Note: the PDK is modified. The flow below ran on IHP SG13G2 with a modified .lib file, in which the cells' delays, pin capacitances and power were randomly rescaled. The results are therefore not those of the original IHP SG13G2. The other PDK files (.lef, .gds, wire RC) are unchanged.

**src/rtl/riscv_mem_pkg.sv**
```systemverilog
// Shared memory-side types: arbiter FSM state and access owner encodings.
package riscv_mem_pkg;

  typedef enum logic [1:0] {
    IDLE   = 2'd0,
    ACCESS = 2'd1,
    WAIT   = 2'd2
  } arb_state_e;

  typedef enum logic {
    OWN_CORE = 1'b0,
    OWN_DMA  = 1'b1
  } owner_e;

endpackage

```
**src/rtl/dmem_arb_pick.sv**
```systemverilog
// Combinational winner select between core and DMA requesters.
// `DMEM_ARB_RR_EN selects round-robin; otherwise the core has fixed priority.
module dmem_arb_pick
  import riscv_mem_pkg::*;
(
  input  logic   core_elig,
  input  logic   dma_elig,
  input  owner_e last_owner,
  output logic   grant,
  output owner_e winner
);

  always_comb begin
    grant  = core_elig | dma_elig;
    winner = OWN_CORE;
    if (!core_elig)
      winner = OWN_DMA;
`ifdef DMEM_ARB_RR_EN
    // On a tie, whoever did not own the previous access goes next.
    else if (dma_elig && (last_owner == OWN_CORE))
      winner = OWN_DMA;
`endif
  end

`ifndef DMEM_ARB_RR_EN
  logic unused_last_owner;
  assign unused_last_owner = last_owner;
`endif

endmodule

```
**src/rtl/dmem_arbiter.sv**
```systemverilog
// Serialises core and DMA accesses onto the single-port DMEM (IDLE->ACCESS->WAIT).
// Arbitration policy set by `DMEM_ARB_RR_EN inside dmem_arb_pick.
module dmem_arbiter
  import riscv_mem_pkg::*;
#(
  parameter int DATA_W = 32,
  parameter int ADDR_W = 32,
  parameter int MEM_AW = 8
) (
  input  logic              clk,
  input  logic              rst,
  input  logic              core_req,
  input  logic              core_we,
  input  logic [ADDR_W-1:0] core_addr,
  input  logic [DATA_W-1:0] core_wdata,
  output logic [DATA_W-1:0] core_rdata,
  output logic              core_ack,
  output logic              core_stall,
  input  logic              dma_req,
  input  logic              dma_we,
  input  logic [ADDR_W-1:0] dma_addr,
  input  logic [DATA_W-1:0] dma_wdata,
  output logic [DATA_W-1:0] dma_rdata,
  output logic              dma_ack,
  output logic              mem_en,
  output logic              mem_we,
  output logic [MEM_AW-1:0] mem_addr,
  output logic [DATA_W-1:0] mem_wdata,
  input  logic [DATA_W-1:0] mem_rdata
);

  arb_state_e        state_q, state_d;
  owner_e            owner_q, owner_d;
  owner_e            last_owner_q, last_owner_d;
  logic              we_q, we_d;
  logic [MEM_AW-1:0] addr_q, addr_d;
  logic [DATA_W-1:0] wdata_q, wdata_d;
  logic              core_ack_q, core_ack_d;
  logic              dma_ack_q, dma_ack_d;
  logic [DATA_W-1:0] core_rdata_q, core_rdata_d;
  logic [DATA_W-1:0] dma_rdata_q, dma_rdata_d;

  logic   core_elig, dma_elig, grant;
  owner_e winner;

  // A port is not eligible in its own ack cycle, so a held req is not re-served.
  assign core_elig = core_req & ~core_ack_q;
  assign dma_elig  = dma_req  & ~dma_ack_q;

  dmem_arb_pick u_pick (
    .core_elig  (core_elig),
    .dma_elig   (dma_elig),
    .last_owner (last_owner_q),
    .grant      (grant),
    .winner     (winner)
  );

  always_ff @(posedge clk or negedge rst) begin
    if (!rst) state_q <= IDLE;
    else      state_q <= state_d;
  end

  always_comb begin
    state_d = state_q;
    case (state_q)
      IDLE:    if (grant) state_d = ACCESS;
      ACCESS:  state_d = WAIT;
      WAIT:    state_d = IDLE;
      default: state_d = IDLE;
    endcase
  end

  always_comb begin
    mem_en    = (state_q == ACCESS);
    mem_we    = mem_en & we_q;
    mem_addr  = addr_q;
    mem_wdata = wdata_q;
  end

  always_comb begin
    owner_d      = owner_q;
    last_owner_d = last_owner_q;
    we_d         = we_q;
    addr_d       = addr_q;
    wdata_d      = wdata_q;
    core_ack_d   = 1'b0;
    dma_ack_d    = 1'b0;
    core_rdata_d = core_rdata_q;
    dma_rdata_d  = dma_rdata_q;
    if ((state_q == IDLE) && grant) begin
      owner_d      = winner;
      last_owner_d = winner;
      if (winner == OWN_CORE) begin
        we_d    = core_we;
        addr_d  = core_addr[MEM_AW+1:2];
        wdata_d = core_wdata;
      end else begin
        we_d    = dma_we;
        addr_d  = dma_addr[MEM_AW+1:2];
        wdata_d = dma_wdata;
      end
    end
    // mem_rdata is valid in WAIT, one cycle after the ACCESS strobe.
    if (state_q == WAIT) begin
      if (owner_q == OWN_CORE) begin
        core_ack_d = 1'b1;
        if (!we_q) core_rdata_d = mem_rdata;
      end else begin
        dma_ack_d = 1'b1;
        if (!we_q) dma_rdata_d = mem_rdata;
      end
    end
  end

  always_ff @(posedge clk or negedge rst) begin
    if (!rst) begin
      owner_q      <= OWN_CORE;
      last_owner_q <= OWN_DMA;
      we_q         <= 1'b0;
      addr_q       <= '0;
      wdata_q      <= '0;
      core_ack_q   <= 1'b0;
      dma_ack_q    <= 1'b0;
      core_rdata_q <= '0;
      dma_rdata_q  <= '0;
    end else begin
      owner_q      <= owner_d;
      last_owner_q <= last_owner_d;
      we_q         <= we_d;
      addr_q       <= addr_d;
      wdata_q      <= wdata_d;
      core_ack_q   <= core_ack_d;
      dma_ack_q    <= dma_ack_d;
      core_rdata_q <= core_rdata_d;
      dma_rdata_q  <= dma_rdata_d;
    end
  end

  assign core_ack   = core_ack_q;
  assign dma_ack    = dma_ack_q;
  assign core_rdata = core_rdata_q;
  assign dma_rdata  = dma_rdata_q;
  assign core_stall = core_req & ~core_ack_q;

  // Byte-offset and above-depth address bits are intentionally dropped.
  logic unused_addr_bits;
  assign unused_addr_bits = ^{core_addr, dma_addr};

endmodule

```
**config.mk**
```make
export PLATFORM = ihp-sg13g2
export DESIGN_NAME = dmem_arbiter
export DESIGN_NICKNAME = d
export VERILOG_FILES = /design/src/rtl/riscv_mem_pkg.sv /design/src/rtl/dmem_arb_pick.sv /design/src/rtl/dmem_arbiter.sv
export SDC_FILE = /design/constraint.sdc
export NUM_CORES = 1
export LEC_CHECK = 0
export BUFFER_PORTS_ARGS = -buffer_cell sg13g2_buf_4
export CELL_PAD_IN_SITES_DETAIL_PLACEMENT = 1
export CELL_PAD_IN_SITES_GLOBAL_PLACEMENT = 1
export CORE_MARGIN = 24
export CORE_UTILIZATION = 40
export CTS_CLUSTER_DIAMETER = 50
export DETAILED_ROUTE_END_ITERATION = 12
export HOLD_SLACK_MARGIN = 0.08
export LIB_FILES = /design/modified/sg13g2_stdcell_typ_1p20V_25C.lib
export PLACE_DENSITY_LB_ADDON = 0.12
export SKIP_LAST_GASP = 1
export SLEW_MARGIN = 10
export SYNTH_ARGS = -nofsm -noshare
export SYNTH_HDL_FRONTEND = slang
export SYNTH_HIERARCHICAL = 1
export SYNTH_SLANG_ARGS = --single-unit
```
**constraint.sdc**
```tcl
create_clock -name clk -period 2.8 [get_ports clk]
set_input_delay 0.56 -clock clk [delete_from_list [all_inputs] [get_ports clk]]
set_output_delay 0.56 -clock clk [all_outputs]
set_load 0.02 [all_outputs]
```
**ihp-sg13g2_excerpts/config.mk**
```make
# From ihp-sg13g2/config.mk (excerpt)
# A value set with ?= is a default, which the design's own settings replace.
export DONT_USE_CELLS += \
sg13g2_lgcp_1 \
sg13g2_sighold \
sg13g2_slgcp_1 \
sg13g2_dfrbp_2
export MIN_ROUTING_LAYER    ?= Metal2
export MAX_ROUTING_LAYER    ?= Metal5
```
**ihp-sg13g2_excerpts/tech.lef**
```lef
# From ihp-sg13g2/lef/sg13g2_tech.lef (excerpt)
LAYER Metal1
  TYPE ROUTING ;
  DIRECTION HORIZONTAL ;
  PITCH 0.42 ;
  WIDTH 0.16 ;
END Metal1
LAYER Metal2
  TYPE ROUTING ;
  DIRECTION VERTICAL ;
  PITCH 0.48 ;
  WIDTH 0.20 ;
END Metal2
LAYER Metal3
  TYPE ROUTING ;
  DIRECTION HORIZONTAL ;
  PITCH 0.42 ;
  WIDTH 0.20 ;
END Metal3
LAYER Metal4
  TYPE ROUTING ;
  DIRECTION VERTICAL ;
  PITCH 0.48 ;
  WIDTH 0.20 ;
END Metal4
LAYER Metal5
  TYPE ROUTING ;
  DIRECTION HORIZONTAL ;
  PITCH 0.42 ;
  WIDTH 0.20 ;
END Metal5
# From ihp-sg13g2/lef/sg13g2_stdcell.lef (excerpt)
SITE CoreSite
  CLASS CORE ;
  SIZE 0.48 BY 3.78 ;
END CoreSite
```
**ihp-sg13g2_excerpts/setRC.tcl**
```tcl
# From ihp-sg13g2/setRC.tcl (excerpt)
# Resistance in kohm and capacitance in pF, per um of wire. Final timing uses extracted values instead.
set_layer_rc -layer Metal2 -resistance 2.53519E-03 -capacitance 1.69121E-04
set_layer_rc -layer Metal3 -resistance 1.54329E-03 -capacitance 1.82832E-04
set_layer_rc -layer Metal4 -resistance 6.31424E-04 -capacitance 1.66454E-04
set_layer_rc -layer Metal5 -resistance 6.84051E-04 -capacitance 8.57431E-05
set_wire_rc -signal -resistance 2.07259E-03 -capacitance 1.73072E-04
set_wire_rc -clock -resistance 2.48603E-03 -capacitance 1.44812E-04
```
**ihp-sg13g2_excerpts/modified/cells.lib**
```liberty
/* modified .lib: these are not the original PDK's values */
/* An excerpt, not the whole library; the values are the modified ones that the flow read. It holds,
   for a selection of cell families, the type with the most total area after synthesis of the first
   run. Some cells of the worst setup path after layout of the first run are included. Some of that
   path's arcs have their delay table, with only the index points near the path's slews and loads.
   Where several tables fit an arc's edges, the slowest sets its delay; tables that set no delay on
   this path are left out. The other tables are samples, cut to their first index points. Everything
   else is left out. */
/* /design/modified/sg13g2_stdcell_typ_1p20V_25C.lib (modified) */
library (sg13g2_stdcell_typ_1p20V_25C) {
  delay_model : table_lookup;
  capacitive_load_unit (1,pf);
  leakage_power_unit : "1pW";
  time_unit : "1ns";
  voltage_unit : "1V";
  nom_voltage : 1.2;
  power_lut_template (POWER_7x7ds1) {
    variable_1 : input_transition_time;
    variable_2 : total_output_net_capacitance;
  }
  lu_table_template (TIMING_DELAY_7x7ds1) {
    variable_1 : input_net_transition;
    variable_2 : total_output_net_capacitance;
  }
  power_lut_template (passive_POWER_7x1ds1) {
    variable_1 : input_transition_time;
  }
  cell (sg13g2_and2_1) {
    area : 9.072;
    cell_leakage_power : 181.645;
    pin (X) {
      direction : "output";
      function : "(A*B)";
      max_capacitance : 0.3;
      timing () {
        related_pin : "A";
        timing_sense : positive_unate;
        timing_type : combinational;
        cell_rise (TIMING_DELAY_7x7ds1) {
          index_1 ("0.0186, 0.0966");
          index_2 ("0.001, 0.0234, 0.039");
          values ( \
            "0.0868497, 0.176957, 0.234208", \
            "0.129018, 0.220401, 0.277552" \
          );
        }
      }
    }
    pin (A) {
      direction : "input";
      capacitance : 0.00284767;
    }
    pin (B) {
      direction : "input";
      capacitance : 0.00284045;
    }
  }
  cell (sg13g2_buf_1) {
    area : 7.2576;
    cell_leakage_power : 144.515;
    pin (X) {
      direction : "output";
      function : "A";
      max_capacitance : 0.3;
      timing () {
        related_pin : "A";
        timing_sense : positive_unate;
        timing_type : combinational;
        cell_rise (TIMING_DELAY_7x7ds1) {
          index_1 ("0.0966, 0.174, 0.3294, 0.6408");
          index_2 ("0.0234, 0.039, 0.0648, 0.108");
          values ( \
            "0.135797, 0.175516, 0.240868, 0.350372", \
            "0.155409, 0.195052, 0.260514, 0.369871", \
            "0.184461, 0.224029, 0.289195, 0.398424", \
            "0.226597, 0.265826, 0.33091, 0.439733" \
          );
        }
      }
      internal_power () {
        related_pin : "A";
        rise_power (POWER_7x7ds1) {
          index_1 ("0.0186, 0.0966, 0.174");
          index_2 ("0.001, 0.0234, 0.039");
          values ( \
            "0.00531441, 0.00569571, 0.00568592", \
            "0.00506204, 0.00537457, 0.005446", \
            "0.00509737, 0.00532664, 0.00533466" \
          );
        }
      }
    }
    pin (A) {
      direction : "input";
      capacitance : 0.00334982;
    }
  }
  cell (sg13g2_buf_4) {
    area : 14.5152;
    pin (X) {
      direction : "output";
      function : "A";
      max_capacitance : 1.2;
      timing () {
        related_pin : "A";
        timing_sense : positive_unate;
        timing_type : combinational;
        cell_rise (TIMING_DELAY_7x7ds1) {
          index_1 ("0.0186, 0.0966");
          index_2 ("0.001, 0.0936");
          values ( \
            "0.0644851, 0.13329", \
            "0.102431, 0.172312" \
          );
        }
      }
    }
    pin (A) {
      direction : "input";
      capacitance : 0.00547918;
    }
  }
  cell (sg13g2_dfrbpq_1) {
    area : 48.9888;
    cell_leakage_power : 510.516;
    pin (Q) {
      direction : "output";
      function : "IQ";
      max_capacitance : 0.3;
      timing () {
        related_pin : "CLK";
        timing_sense : non_unate;
        timing_type : rising_edge;
        cell_rise (TIMING_DELAY_7x7ds1) {
          index_1 ("0.0186, 0.0966");
          index_2 ("0.001, 0.0234, 0.039");
          values ( \
            "0.14537, 0.206047, 0.246331", \
            "0.180311, 0.241523, 0.281915" \
          );
        }
      }
    }
    pin (CLK) {
      direction : "input";
      capacitance : 0.00296356;
      internal_power () {
        rise_power (passive_POWER_7x1ds1) {
          index_1 ("0.0186, 0.0966, 0.174");
          values ( \
            "0.0130352, 0.0125794, 0.0126105" \
          );
        }
      }
    }
    pin (D) {
      direction : "input";
      capacitance : 0.00151899;
    }
    pin (RESET_B) {
      direction : "input";
      capacitance : 0.00544273;
    }
    ff (IQ,IQN) {
      clear : "RESET_B'";
      clocked_on : "CLK";
      next_state : "D";
    }
  }
  cell (sg13g2_inv_1) {
    area : 5.4432;
    cell_leakage_power : 73.7137;
    pin (Y) {
      direction : "output";
      function : "!(A)";
      max_capacitance : 0.3;
      timing () {
        related_pin : "A";
        timing_sense : negative_unate;
        timing_type : combinational;
        cell_fall (TIMING_DELAY_7x7ds1) {
          index_1 ("0.0186, 0.0966");
          index_2 ("0.001, 0.0234, 0.039");
          values ( \
            "0.0226675, 0.0822489, 0.121533", \
            "0.04524, 0.134349, 0.177249" \
          );
        }
      }
    }
    pin (A) {
      direction : "input";
      capacitance : 0.00418648;
    }
  }
  cell (sg13g2_mux2_1) {
    area : 18.144;
    cell_leakage_power : 411.386;
    pin (X) {
      direction : "output";
      function : "(!S*A0)+(S*A1)";
      max_capacitance : 0.3;
      timing () {
        related_pin : "S";
        timing_sense : negative_unate;
        timing_type : combinational;
        when : "(A0 * !A1)";
        cell_fall (TIMING_DELAY_7x7ds1) {
          index_1 ("0.174, 0.3294, 0.6408");
          index_2 ("0.001, 0.0234");
          values ( \
            "0.199064, 0.266928", \
            "0.230495, 0.298456", \
            "0.27647, 0.344455" \
          );
        }
      }
      internal_power () {
        related_pin : "S";
        rise_power (POWER_7x7ds1) {
          index_1 ("0.0186, 0.0966, 0.174");
          index_2 ("0.001, 0.0234");
          values ( \
            "0.0133429, 0.0139023", \
            "0.0132086, 0.0137397", \
            "0.0131627, 0.0135898" \
          );
        }
      }
    }
    pin (A0) {
      direction : "input";
      capacitance : 0.00369813;
    }
    pin (A1) {
      direction : "input";
      capacitance : 0.00383653;
    }
    pin (S) {
      direction : "input";
      capacitance : 0.00671691;
    }
  }
  cell (sg13g2_nand2b_2) {
    area : 14.5152;
    cell_leakage_power : 297.34;
    pin (Y) {
      direction : "output";
      function : "!(!A_N*B)";
      max_capacitance : 0.6;
      timing () {
        related_pin : "A_N";
        timing_sense : positive_unate;
        timing_type : combinational;
        cell_rise (TIMING_DELAY_7x7ds1) {
          index_1 ("0.0186, 0.0966");
          index_2 ("0.001, 0.0468, 0.078");
          values ( \
            "0.0631474, 0.126694, 0.167185", \
            "0.099802, 0.163933, 0.204445" \
          );
        }
      }
    }
    pin (A_N) {
      direction : "input";
      capacitance : 0.00246364;
    }
    pin (B) {
      direction : "input";
      capacitance : 0.00628954;
    }
  }
  cell (sg13g2_nor2b_1) {
    area : 9.072;
    cell_leakage_power : 192.782;
    pin (Y) {
      direction : "output";
      function : "!(A+!B_N)";
      max_capacitance : 0.3;
      timing () {
        related_pin : "B_N";
        timing_sense : positive_unate;
        timing_type : combinational;
        cell_rise (TIMING_DELAY_7x7ds1) {
          index_1 ("0.0186, 0.0966");
          index_2 ("0.0234, 0.039");
          values ( \
            "0.280415, 0.404332", \
            "0.327039, 0.451337" \
          );
        }
      }
    }
    pin (A) {
      direction : "input";
      capacitance : 0.0040344;
    }
    pin (B_N) {
      direction : "input";
      capacitance : 0.00312698;
    }
  }
  cell (sg13g2_nor3_1) {
    area : 9.072;
    pin (Y) {
      direction : "output";
      function : "!(A+B+C)";
      max_capacitance : 0.3;
      timing () {
        related_pin : "C";
        timing_sense : negative_unate;
        timing_type : combinational;
        cell_rise (TIMING_DELAY_7x7ds1) {
          index_1 ("0.0186, 0.0966, 0.174");
          index_2 ("0.001, 0.0234");
          values ( \
            "0.0758586, 0.353146", \
            "0.110301, 0.393742", \
            "0.133029, 0.435593" \
          );
        }
      }
    }
    pin (A) {
      direction : "input";
      capacitance : 0.00415515;
    }
    pin (B) {
      direction : "input";
      capacitance : 0.00417072;
    }
    pin (C) {
      direction : "input";
      capacitance : 0.00400029;
    }
  }
  cell (sg13g2_or2_1) {
    area : 9.072;
    pin (X) {
      direction : "output";
      function : "(A+B)";
      max_capacitance : 0.3;
      timing () {
        related_pin : "A";
        timing_sense : positive_unate;
        timing_type : combinational;
        cell_rise (TIMING_DELAY_7x7ds1) {
          index_1 ("0.174, 0.3294");
          index_2 ("0.001, 0.0234");
          values ( \
            "0.0892977, 0.140497", \
            "0.115663, 0.168303" \
          );
        }
      }
    }
    pin (A) {
      direction : "input";
      capacitance : 0.00266625;
    }
    pin (B) {
      direction : "input";
      capacitance : 0.00248089;
    }
  }
  cell (sg13g2_or3_2) {
    area : 14.5152;
    cell_leakage_power : 221.5;
    pin (X) {
      direction : "output";
      function : "(A+B+C)";
      max_capacitance : 0.6;
    }
    pin (A) {
      direction : "input";
      capacitance : 0.00279255;
    }
    pin (B) {
      direction : "input";
      capacitance : 0.00272326;
    }
    pin (C) {
      direction : "input";
      capacitance : 0.00258845;
    }
  }
}
```
# results with the modified .lib
# Cells and area after synthesis of the first run, for the excerpt's cell types
# synth_cell_usage
cell	n	total_area_um2
dfrbpq_1	111	5437.8
mux2_1	146	2649.0
buf_1	14	101.6
nor2b_1	4	36.3
inv_1	5	27.2
nand2b_2	1	14.5
or3_2	1	14.5
and2_1	1	9.1
nor3_1	1	9.1
or2_1	1	9.1
types not in the excerpt (4)	8	141.5
all cells	293	8449.7

# Slew, load and delay along the final worst setup path of the first run
# Loads are pin plus wire capacitance. Wire resistance can move a delay away from a plain table lookup.
# layout_launch
path_kind	input to register
input_arrival_ns	0.5600
# layout_path_arcs
cell	pins	edge_in_out	wire_delay_in_ns	input_transition_ns	fanout	output_load_pF	cell_delay_ns
buf_4	A -> X	rise -> rise	0.0001	0.0002	1	0.0047	0.0583
nor2b_1	B_N -> Y	rise -> rise	0.0000	0.0199	3	0.0238	0.2841
or2_1	A -> X	rise -> rise	0.0004	0.2876	1	0.0066	0.1217
inv_1	A -> Y	rise -> fall	0.0001	0.0336	1	0.0047	0.0378
nor3_1	C -> Y	fall -> rise	0.0000	0.0262	2	0.0106	0.1982
buf_1	A -> X	rise -> rise	0.0001	0.2372	6	0.0426	0.2156
buf_1	A -> X	rise -> rise	0.0000	0.1629	4	0.0335	0.1778
buf_1	A -> X	rise -> rise	0.0007	0.1298	7	0.0596	0.2356
mux2_1	S -> X	rise -> fall	0.0009	0.2247	1	0.0030	0.2155
# layout_capture
arrival_time_ns	2.1071
required_time_ns	3.0086
path_slack_ns	0.9015

# results with the modified .lib
==> impl_metrics.tcl, run 1 <==
set metrics [dict create \
    startpoint_type "input pin" \
    tightest_slew_ns 0.5470 \
    via_per_inst 5.617 \
    num_vias 3123 \
    hold_viol 0 \
    drv_fanout 1 \
    drv_cap 0 \
    max_clock_freq_mhz 526.7 \
    first_pass_iters 4 \
    max_stage_delay_ns 0.28 \
    layout_min_cycle_time_ns 1.899 \
    yosysWarnings 4 \
    n_antenna_cell 0 \
    setup-tns-final_ns 0 \
    clock_path_buffers 2 \
    layout_worst_path_cycle_share_pct 67.80 \
    wl_mm 21.69 \
    setup_viol 0 \
    drtIter0Drc 82 \
    start_util_pct 41.43 \
    rsz0062_at_grt "no" \
    final_cell_mix "buf_4 (226), mux2_1 (145), dfrbpq_1 (110), buf_1 (37), buf_16 (16)" \
    coreArea_um2 20210 \
    routed.top_layer "Metal4" \
    status "finished, violations left" \
    cp_max_fo 7 \
    cts_hold_buffers 0 \
    synth_area_um2 8372 \
    holdWs_ns 0.3027 \
    clkSlewWorstSetupHoldPaths_ns 0.03 \
    cts.root.buffer_cell "buf_8" \
    routed-wl-metal4_um 71 \
    layout_commonest_cell "buf_4" \
    cts_made_buffers 17 \
    ant_nets 0 \
    crit_chain "buf_4, nor2b_1, or2_1, inv_1, nor3_1, buf_1, buf_1, buf_1, mux2_1" \
    netlist_instances 289 \
    violations "max-fanout violations" \
    wl_per_cell_um 39.00 \
    taps 0 \
    layout-drive-gt1-share_pct 45.32 \
    placed_area_um2 11770 \
    drt-metal2-wl_mm 11.59 \
    arrival_ns 2.11 \
    antenna_found_initial 0 \
    slew_violations 0 \
    hpwl_mm 18.43 \
    ctsResizeCount 0 \
    cts_tree "done" \
    crit_path_end_kind "flip-flop" \
    slew_headroom_pct 78.19 \
    total_power_mw 8.257 \
    power_density_nw_per_um2 658.8 \
    leakagePower_nw 613.6 \
    track_usage_pct 7.758 \
    io_buffers 226 \
    slowest_stage "nor2b_1" \
    finClkSkew_ns 0.004613 \
    std_cell_rows 37 \
    die_area_um2 37120 \
    synth_fp_nets 455 \
    cts-htree-levels 4 \
    chipWidth_um 192.7 \
    worst_path_most_repeated_cell "buf_1" \
    pin_count 275 \
    syn_area_per_cell_um2 28.97 \
    final_util_pct 62.03 \
    grt_pass1_vias 3704 \
    worst-setup-path-type "input pin to flip-flop" \
    grt_max_degree 17 \
    cp_top_family "buffers and inverters" \
    die_h_um 192.7 \
    cts_setup_buffers 0 \
    cts_sinks 110 \
    drc_errors 0 \
    route.metal3.wl_mm 10.03 \
    ir_drop_v 0.007031 \
    critPathBufInv 5 \
    stdcell_area_um2 12530 \
    grt_first_pass_wirelength_mm 30.90 \
    final_nets 722 \
    grt-ovfl-total 0 \
    area_delta_synth_final_pct 49.72 \
    cp_data_required_time_ns 3.01 \
    routabilityCongestion 0.5807 \
    hold_class "flip-flop to flip-flop" \
    clk_latency_ns 0.32 \
]
-- registers in the layout (all words and copies together), names as in the netlist --
name / count
core_rdata: 32
mem_addr: 8
we_q: 1
mem_wdata: 32
owner_q: 1
core_ack: 1
dma_rdata: 32
state_q: 2
dma_ack: 1
-- metrics by stage --
step,setup WS [ns],cells
4_1_cts,0.9041,556
3_3_place_gp,0.6200,537
2_1_floorplan,0.8973,289
5_1_grt,0.8246,556
3_5_place_dp,0.5661,537
6_report,0.9015,556
-- worst paths after layout --
| check | to | depth (start not counted) | slack (ns) | from |
|---|---|---|---|---|
| worst max-delay path | mem_wdata[2] | 9 | 0.90 | core_req |
| worst min-delay path | core_ack | 1 | 0.30 | owner_q |
| worst max register to register | mem_wdata[2] | 8 | 1.04 | core_ack |
| worst min register to register | core_ack | 1 | 0.30 | owner_q |
| max in group asynchronous | core_rdata[10] | 4 | 1.61 | rst |
| min in group asynchronous | mem_wdata[14] | 1 | 0.42 | rst |
-- area by class of cell --
class                      count  area [µm²]
timing repair buffer         265        3571
clock buffer                  19       763.9
multi-input combinational    159        2794
sequential                   110        5389
inverter                       3       16.33
fill                        1106        7673
-- layer usage --
layer | global-route usage (%) | vias to the layer above
Metal5 | 0 | -
Metal3 | 12.87 | 10
Metal2 | 18.79 | 1460
Metal1 | - | 1653
Metal4 | 0 | 0
-- power by group --
part / internal [mW] / switching, mW / total (mW)
logic: 1.66 / 1.11 / 2.78
clock network: 0.810 / 0.514 / 1.32
registers: 3.79 / 0.371 / 4.16
(Power assumes the default switching activity.)
==> run 2: changes to the inputs <==
Settings changed: CORE_UTILIZATION 40 to 34.
Clock period 2.8 ns to 1.6 ns, I/O delays scaled along.
# results with the modified .lib
==> run 2 against run 1 <==
  * The flow still finishes with violations (max-fanout violations)
  * Clock skew is essentially flat
  * Sequential share of layout area fell by 0.43 points
  * Sequential cell count did not move
  * Critical path depth down 6
  * Critical endpoint is now mem_we
  * Count of clock-buffer cells in the layout stayed put
  * Highest routed layer unchanged
  * Final area is 1.0% higher
  * First-iteration DRC count grew 43%
==> impl_metrics.tcl, run 2 (synthesized netlist as in run 1, its figures left out) <==
set metrics [dict create \
    slew_headroom_pct 88.57 \
    drv_fanout 1 \
    worst-setup-path-type "flip-flop to output port" \
    num_vias 3113 \
    cts_made_buffers 17 \
    cts-htree-levels 4 \
    grt_pass1_vias 3749 \
    tightest_slew_ns 0.2866 \
    die_area_um2 41990 \
    std_cell_rows 40 \
    start_util_pct 35.38 \
    stdcell_area_um2 12660 \
    cts_sinks 110 \
    total_power_mw 14.50 \
    cp_data_required_time_ns 1.28 \
    chipWidth_um 204.9 \
    wl_per_cell_um 38.38 \
    rsz0062_at_grt "no" \
    ir_drop_v 0.01056 \
    n_antenna_cell 0 \
    pin_count 275 \
    clk_latency_ns 0.32 \
    first_pass_iters 4 \
    slew_violations 0 \
    area_delta_synth_final_pct 51.24 \
    routed-wl-metal4_um 78 \
    drc_errors 0 \
    io_buffers 226 \
    holdWs_ns 0.1899 \
    cts.root.buffer_cell "buf_8" \
    finClkSkew_ns 0.005082 \
    route.metal3.wl_mm 10.06 \
    max_clock_freq_mhz 748.5 \
    taps 0 \
    placed_area_um2 11900 \
    routabilityCongestion 0.6188 \
    cts_hold_buffers 0 \
    drtIter0Drc 117 \
    cp_max_fo 4 \
    power_density_nw_per_um2 1145 \
    status "finished, violations left" \
    final_nets 731 \
    layout_min_cycle_time_ns 1.336 \
    setup_viol 0 \
    drv_cap 0 \
    die_h_um 204.9 \
    grt_max_degree 17 \
    grt-ovfl-total 0 \
    cts_tree "done" \
    violations "max-fanout violations" \
    hold_class "input pin to flip-flop" \
    antenna_found_initial 0 \
    layout_commonest_cell "buf_4" \
    startpoint_type "flip-flop" \
    ant_nets 0 \
    layout_worst_path_cycle_share_pct 83.50 \
    track_usage_pct 6.914 \
    clock_path_buffers 2 \
    wl_mm 21.68 \
    ctsResizeCount 0 \
    drt-metal2-wl_mm 11.55 \
    crit_path_end_kind "output port" \
    via_per_inst 5.510 \
    arrival_ns 1.02 \
    hpwl_mm 18.53 \
    layout-drive-gt1-share_pct 46.55 \
    grt_first_pass_wirelength_mm 31.18 \
    final_cell_mix "buf_4 (228), mux2_1 (145), dfrbpq_1 (110), buf_1 (36), buf_16 (16)" \
    cts_setup_buffers 0 \
    clkSlewWorstSetupHoldPaths_ns 0.03 \
    coreArea_um2 23660 \
    setup-tns-final_ns 0 \
    hold_viol 0 \
    leakagePower_nw 818.2 \
]
[run 2: cell types whose count changed in the layout (fill, tap and decap cells not counted), sizes merged]
cell  delta
buf      +9
[run 2: per-stage QoR]
stage	worst slack, ns	utilization (%)	std cells
2_1_floorplan	0.05886	-	289
3_3_place_gp	0.07356	50.28	546
3_5_place_dp	0.06588	50.28	546
4_1_cts	0.2248	53.51	565
5_1_grt	0.1351	53.51	565
6_report	0.2641	53.51	565
[run 2: path summary, 6_finish.rpt]
| path | startpoint | to | slack, ns | cells past startpoint |
|---|---|---|---|---|
| setup / recovery | state_q[0] | mem_we | 0.26 | 3 |
| hold / removal | mem_rdata[8] | dma_rdata[8] | 0.19 | 2 |
| setup reg to reg | core_ack | mem_wdata[2] | 0.36 | 8 |
| hold reg to reg | owner_q | core_ack | 0.31 | 1 |
| max in group asynchronous | rst | core_rdata[29] | 0.91 | 3 |
| min in group asynchronous | rst | dma_rdata[5] | 0.30 | 2 |
[run 2: area by class of cell]
class                      instances  area [µm²]
inverter                           3       16.33
sequential                       110        5389
multi-input combinational        159        2798
clock buffer                      19       763.9
fill                            1381       11000
timing repair buffer             274        3694
[run 2: critical path, stage by stage (launching register included)]
cell and delay [ns]:
dfrbpq_1 0.19, nor2b_1 0.22, and2_1 0.18, buf_4 0.10
[run 2: where the power goes]
group / total [mW] / internal, mW / switching (mW)
Clock: 2.32 / 1.42 / 0.902
Sequential: 7.27 / 6.63 / 0.640
Combinational: 4.91 / 2.97 / 1.94
Total: 14.5 / 11.0 / 3.48
[run 2: layer usage]
layer / share of wire (%) / global-route usage, % / vias to the layer above
Metal1: - / - / 1675
Metal2: 53 / 16.73 / 1426
Metal3: 46 / 11.47 / 12
Metal4: 0.36 / 0 / 0
Metal5: 0 / 0 / -
==> run 3: changes to the inputs <==
Settings changed: CORE_UTILIZATION 34 to 37.
Clock period 1.6 ns to 1.4 ns, I/O delays scaled along.
# results with the modified .lib
==> run 3 against run 2 <==
  * The run still ends with max-fanout violations unresolved
  * Sequential cell count stayed put
  * Critical path depth stayed put
  * Register-to-register slack worse by 0.17 ns
  * Highest routed layer unchanged
  * Critical path type unchanged
  * Largest power group unchanged
  * Cell count is 0.71% lower
==> impl_metrics.tcl, run 3 (synthesized netlist as in run 1, its figures left out) <==
set metrics [dict create \
    status "finished, violations left" \
    violations "max-fanout violations" \
    pin_count 275 \
    routed-wl-metal4_um 12 \
    via_per_inst 5.538 \
    p_clk_share_pct 15.9 \
    min_to "dma_rdata[27]" \
    drt-metal2-wl_mm 11.70 \
    grt_pass1_vias 3661 \
    layout_min_cycle_time_ns 1.297 \
    layout-drive-gt1-share_pct 47.95 \
    antenna_found_initial 0 \
    placed_area_um2 11940 \
    finClkSkew_ns 0.006910 \
    ant_nets 0 \
    cp_top_family "simple AND/OR/NAND/NOR gates" \
    wl_mm 21.76 \
    ctsResizeCount 0 \
    arrival_ns 1.02 \
    setup-tns-final_ns 0 \
    final_cell_mix "buf_4 (229), mux2_1 (145), dfrbpq_1 (110), buf_1 (26), buf_16 (16)" \
    total_power_mw 16.69 \
    grt_first_pass_wirelength_mm 31.18 \
    slew_headroom_pct 89.51 \
    cts-htree-levels 4 \
    place_ws_ns 0.02268 \
    first_pass_iters 4 \
    hold_viol 0 \
    std_cell_rows 39 \
    setup_ws_ns 0.1033 \
    power.internal_mw 12.68 \
    drtIter0Drc 101 \
    coreArea_um2 22150 \
    die_area_um2 39370 \
    cts.root.buffer_cell "buf_8" \
    pwr-share-seq_pct 49.8 \
    final_nets 727 \
    cts_tree "done" \
    route.metal3.wl_mm 10.04 \
    pwr-share-comb_pct 34.3 \
    cts_hold_buffers 0 \
    num_vias 3107 \
    taps 0 \
    grt-ovfl-total 0 \
    slew_violations 0 \
    start_util_pct 37.80 \
    leakagePower_nw 727.8 \
    crit_chain "nor2b_1, and2_1, buf_4" \
    grt_max_degree 17 \
    p_switching_mw 4.004 \
    cts_setup_buffers 0 \
    switching_share_pct 23.99 \
    cts_sinks 110 \
    ff2ff_setup_slack_ns 0.19 \
    slowest_stage "nor2b_1" \
    max_stage_delay_ns 0.22 \
    area_delta_synth_final_pct 51.78 \
    track_usage_pct 7.422 \
    setup_viol 0 \
    hold_path_depth 2 \
    wl_per_cell_um 38.78 \
    routabilityCongestion 0.6012 \
    stdcell_area_um2 12710 \
    clkSlewWorstSetupHoldPaths_ns 0.03 \
    clk_latency_ns 0.33 \
    crit_path_end_kind "output port" \
    drc_errors 0 \
    critPathBufInv 1 \
    worst-setup-path-type "flip-flop to output port" \
    startpoint_type "flip-flop" \
    ir_drop_v 0.01131 \
    cts_made_buffers 17 \
    io_buffers 226 \
    layout_worst_path_cycle_share_pct 92.62 \
    max_clock_freq_mhz 771.2 \
    rr_startpoint "state_q[0]" \
    drv_fanout 1 \
    layout_commonest_cell "buf_4" \
    cp_max_fo 4 \
    drv_cap 0 \
    cp_data_required_time_ns 1.12 \
    worst_r2r_path_depth 5 \
    n_antenna_cell 0 \
    power_density_nw_per_um2 1313 \
    hold_class "input pin to flip-flop" \
    chipWidth_um 198.4 \
    die_h_um 198.4 \
    tightest_slew_ns 0.2629 \
    hold_start "mem_rdata[27]" \
    clock_path_buffers 2 \
    worst_r2r_endpoint "dma_rdata[31]" \
    hpwl_mm 18.55 \
    rsz0062_at_grt "no" \
]
## run 3: cell types whose count changed in the layout (fill, tap and decap cells not counted), sizes merged
cell,before,now
buf,293,289
## run 3: worst max path at each step
stage	from	endpoint	slack, ns	depth (start not counted)
detailed placement	core_req	mem_addr[4]	0.02	8
floorplan	core_req	mem_addr[5]	0.04	7
CTS	state_q[0]	mem_we	0.08	3
global route	state_q[0]	mem_we	0.04	3
global placement	core_req	mem_addr[7]	0.05	8
finish	state_q[0]	mem_we	0.10	3
## run 3: worst reg2reg max path: stages, from the launching register on
cell      delay (ns)
dfrbpq_1        0.19
nand2b_2        0.15
nor3_2          0.13
buf_4           0.16
buf_1           0.23
mux2_2          0.24
## run 3: final cells by class
| cell class | count | area, µm² |
|---|---|---|
| fillers | 1241 | 9442 |
| inverters | 3 | 16.33 |
| clock buffers | 19 | 763.9 |
| multi-input cells | 159 | 2798 |
| repair buffers | 270 | 3739 |
| flip-flops and latches | 110 | 5389 |
## run 3: layer usage
layer   GRT usage (%)  up-vias  share of wire [%]
Metal5              0        -                  0
Metal3          12.27        6                 46
Metal4              0        0              0.055
Metal2          18.02     1434                 54
Metal1              -     1667                  -
## run 3: metrics by stage
step	hold slack (ns)	util, %	instances
5_1_grt	0.1110	57.37	561
6_report	0.1447	57.37	561
4_1_cts	0.1120	57.37	561
3_5_place_dp	0.2964	53.92	542
2_1_floorplan	0.2713	-	289
3_3_place_gp	0.2879	53.92	542
## run 3: power groups by stage
stage	sequential, mW	combinational, mW	clock, mW
3_3_place_gp	8.32	5.79	0
5_1_grt	8.45	6.08	2.80
6_report	8.31	5.73	2.65
2_1_floorplan	8.95	2.37	0
3_5_place_dp	8.36	5.85	0
4_1_cts	8.34	5.86	2.70
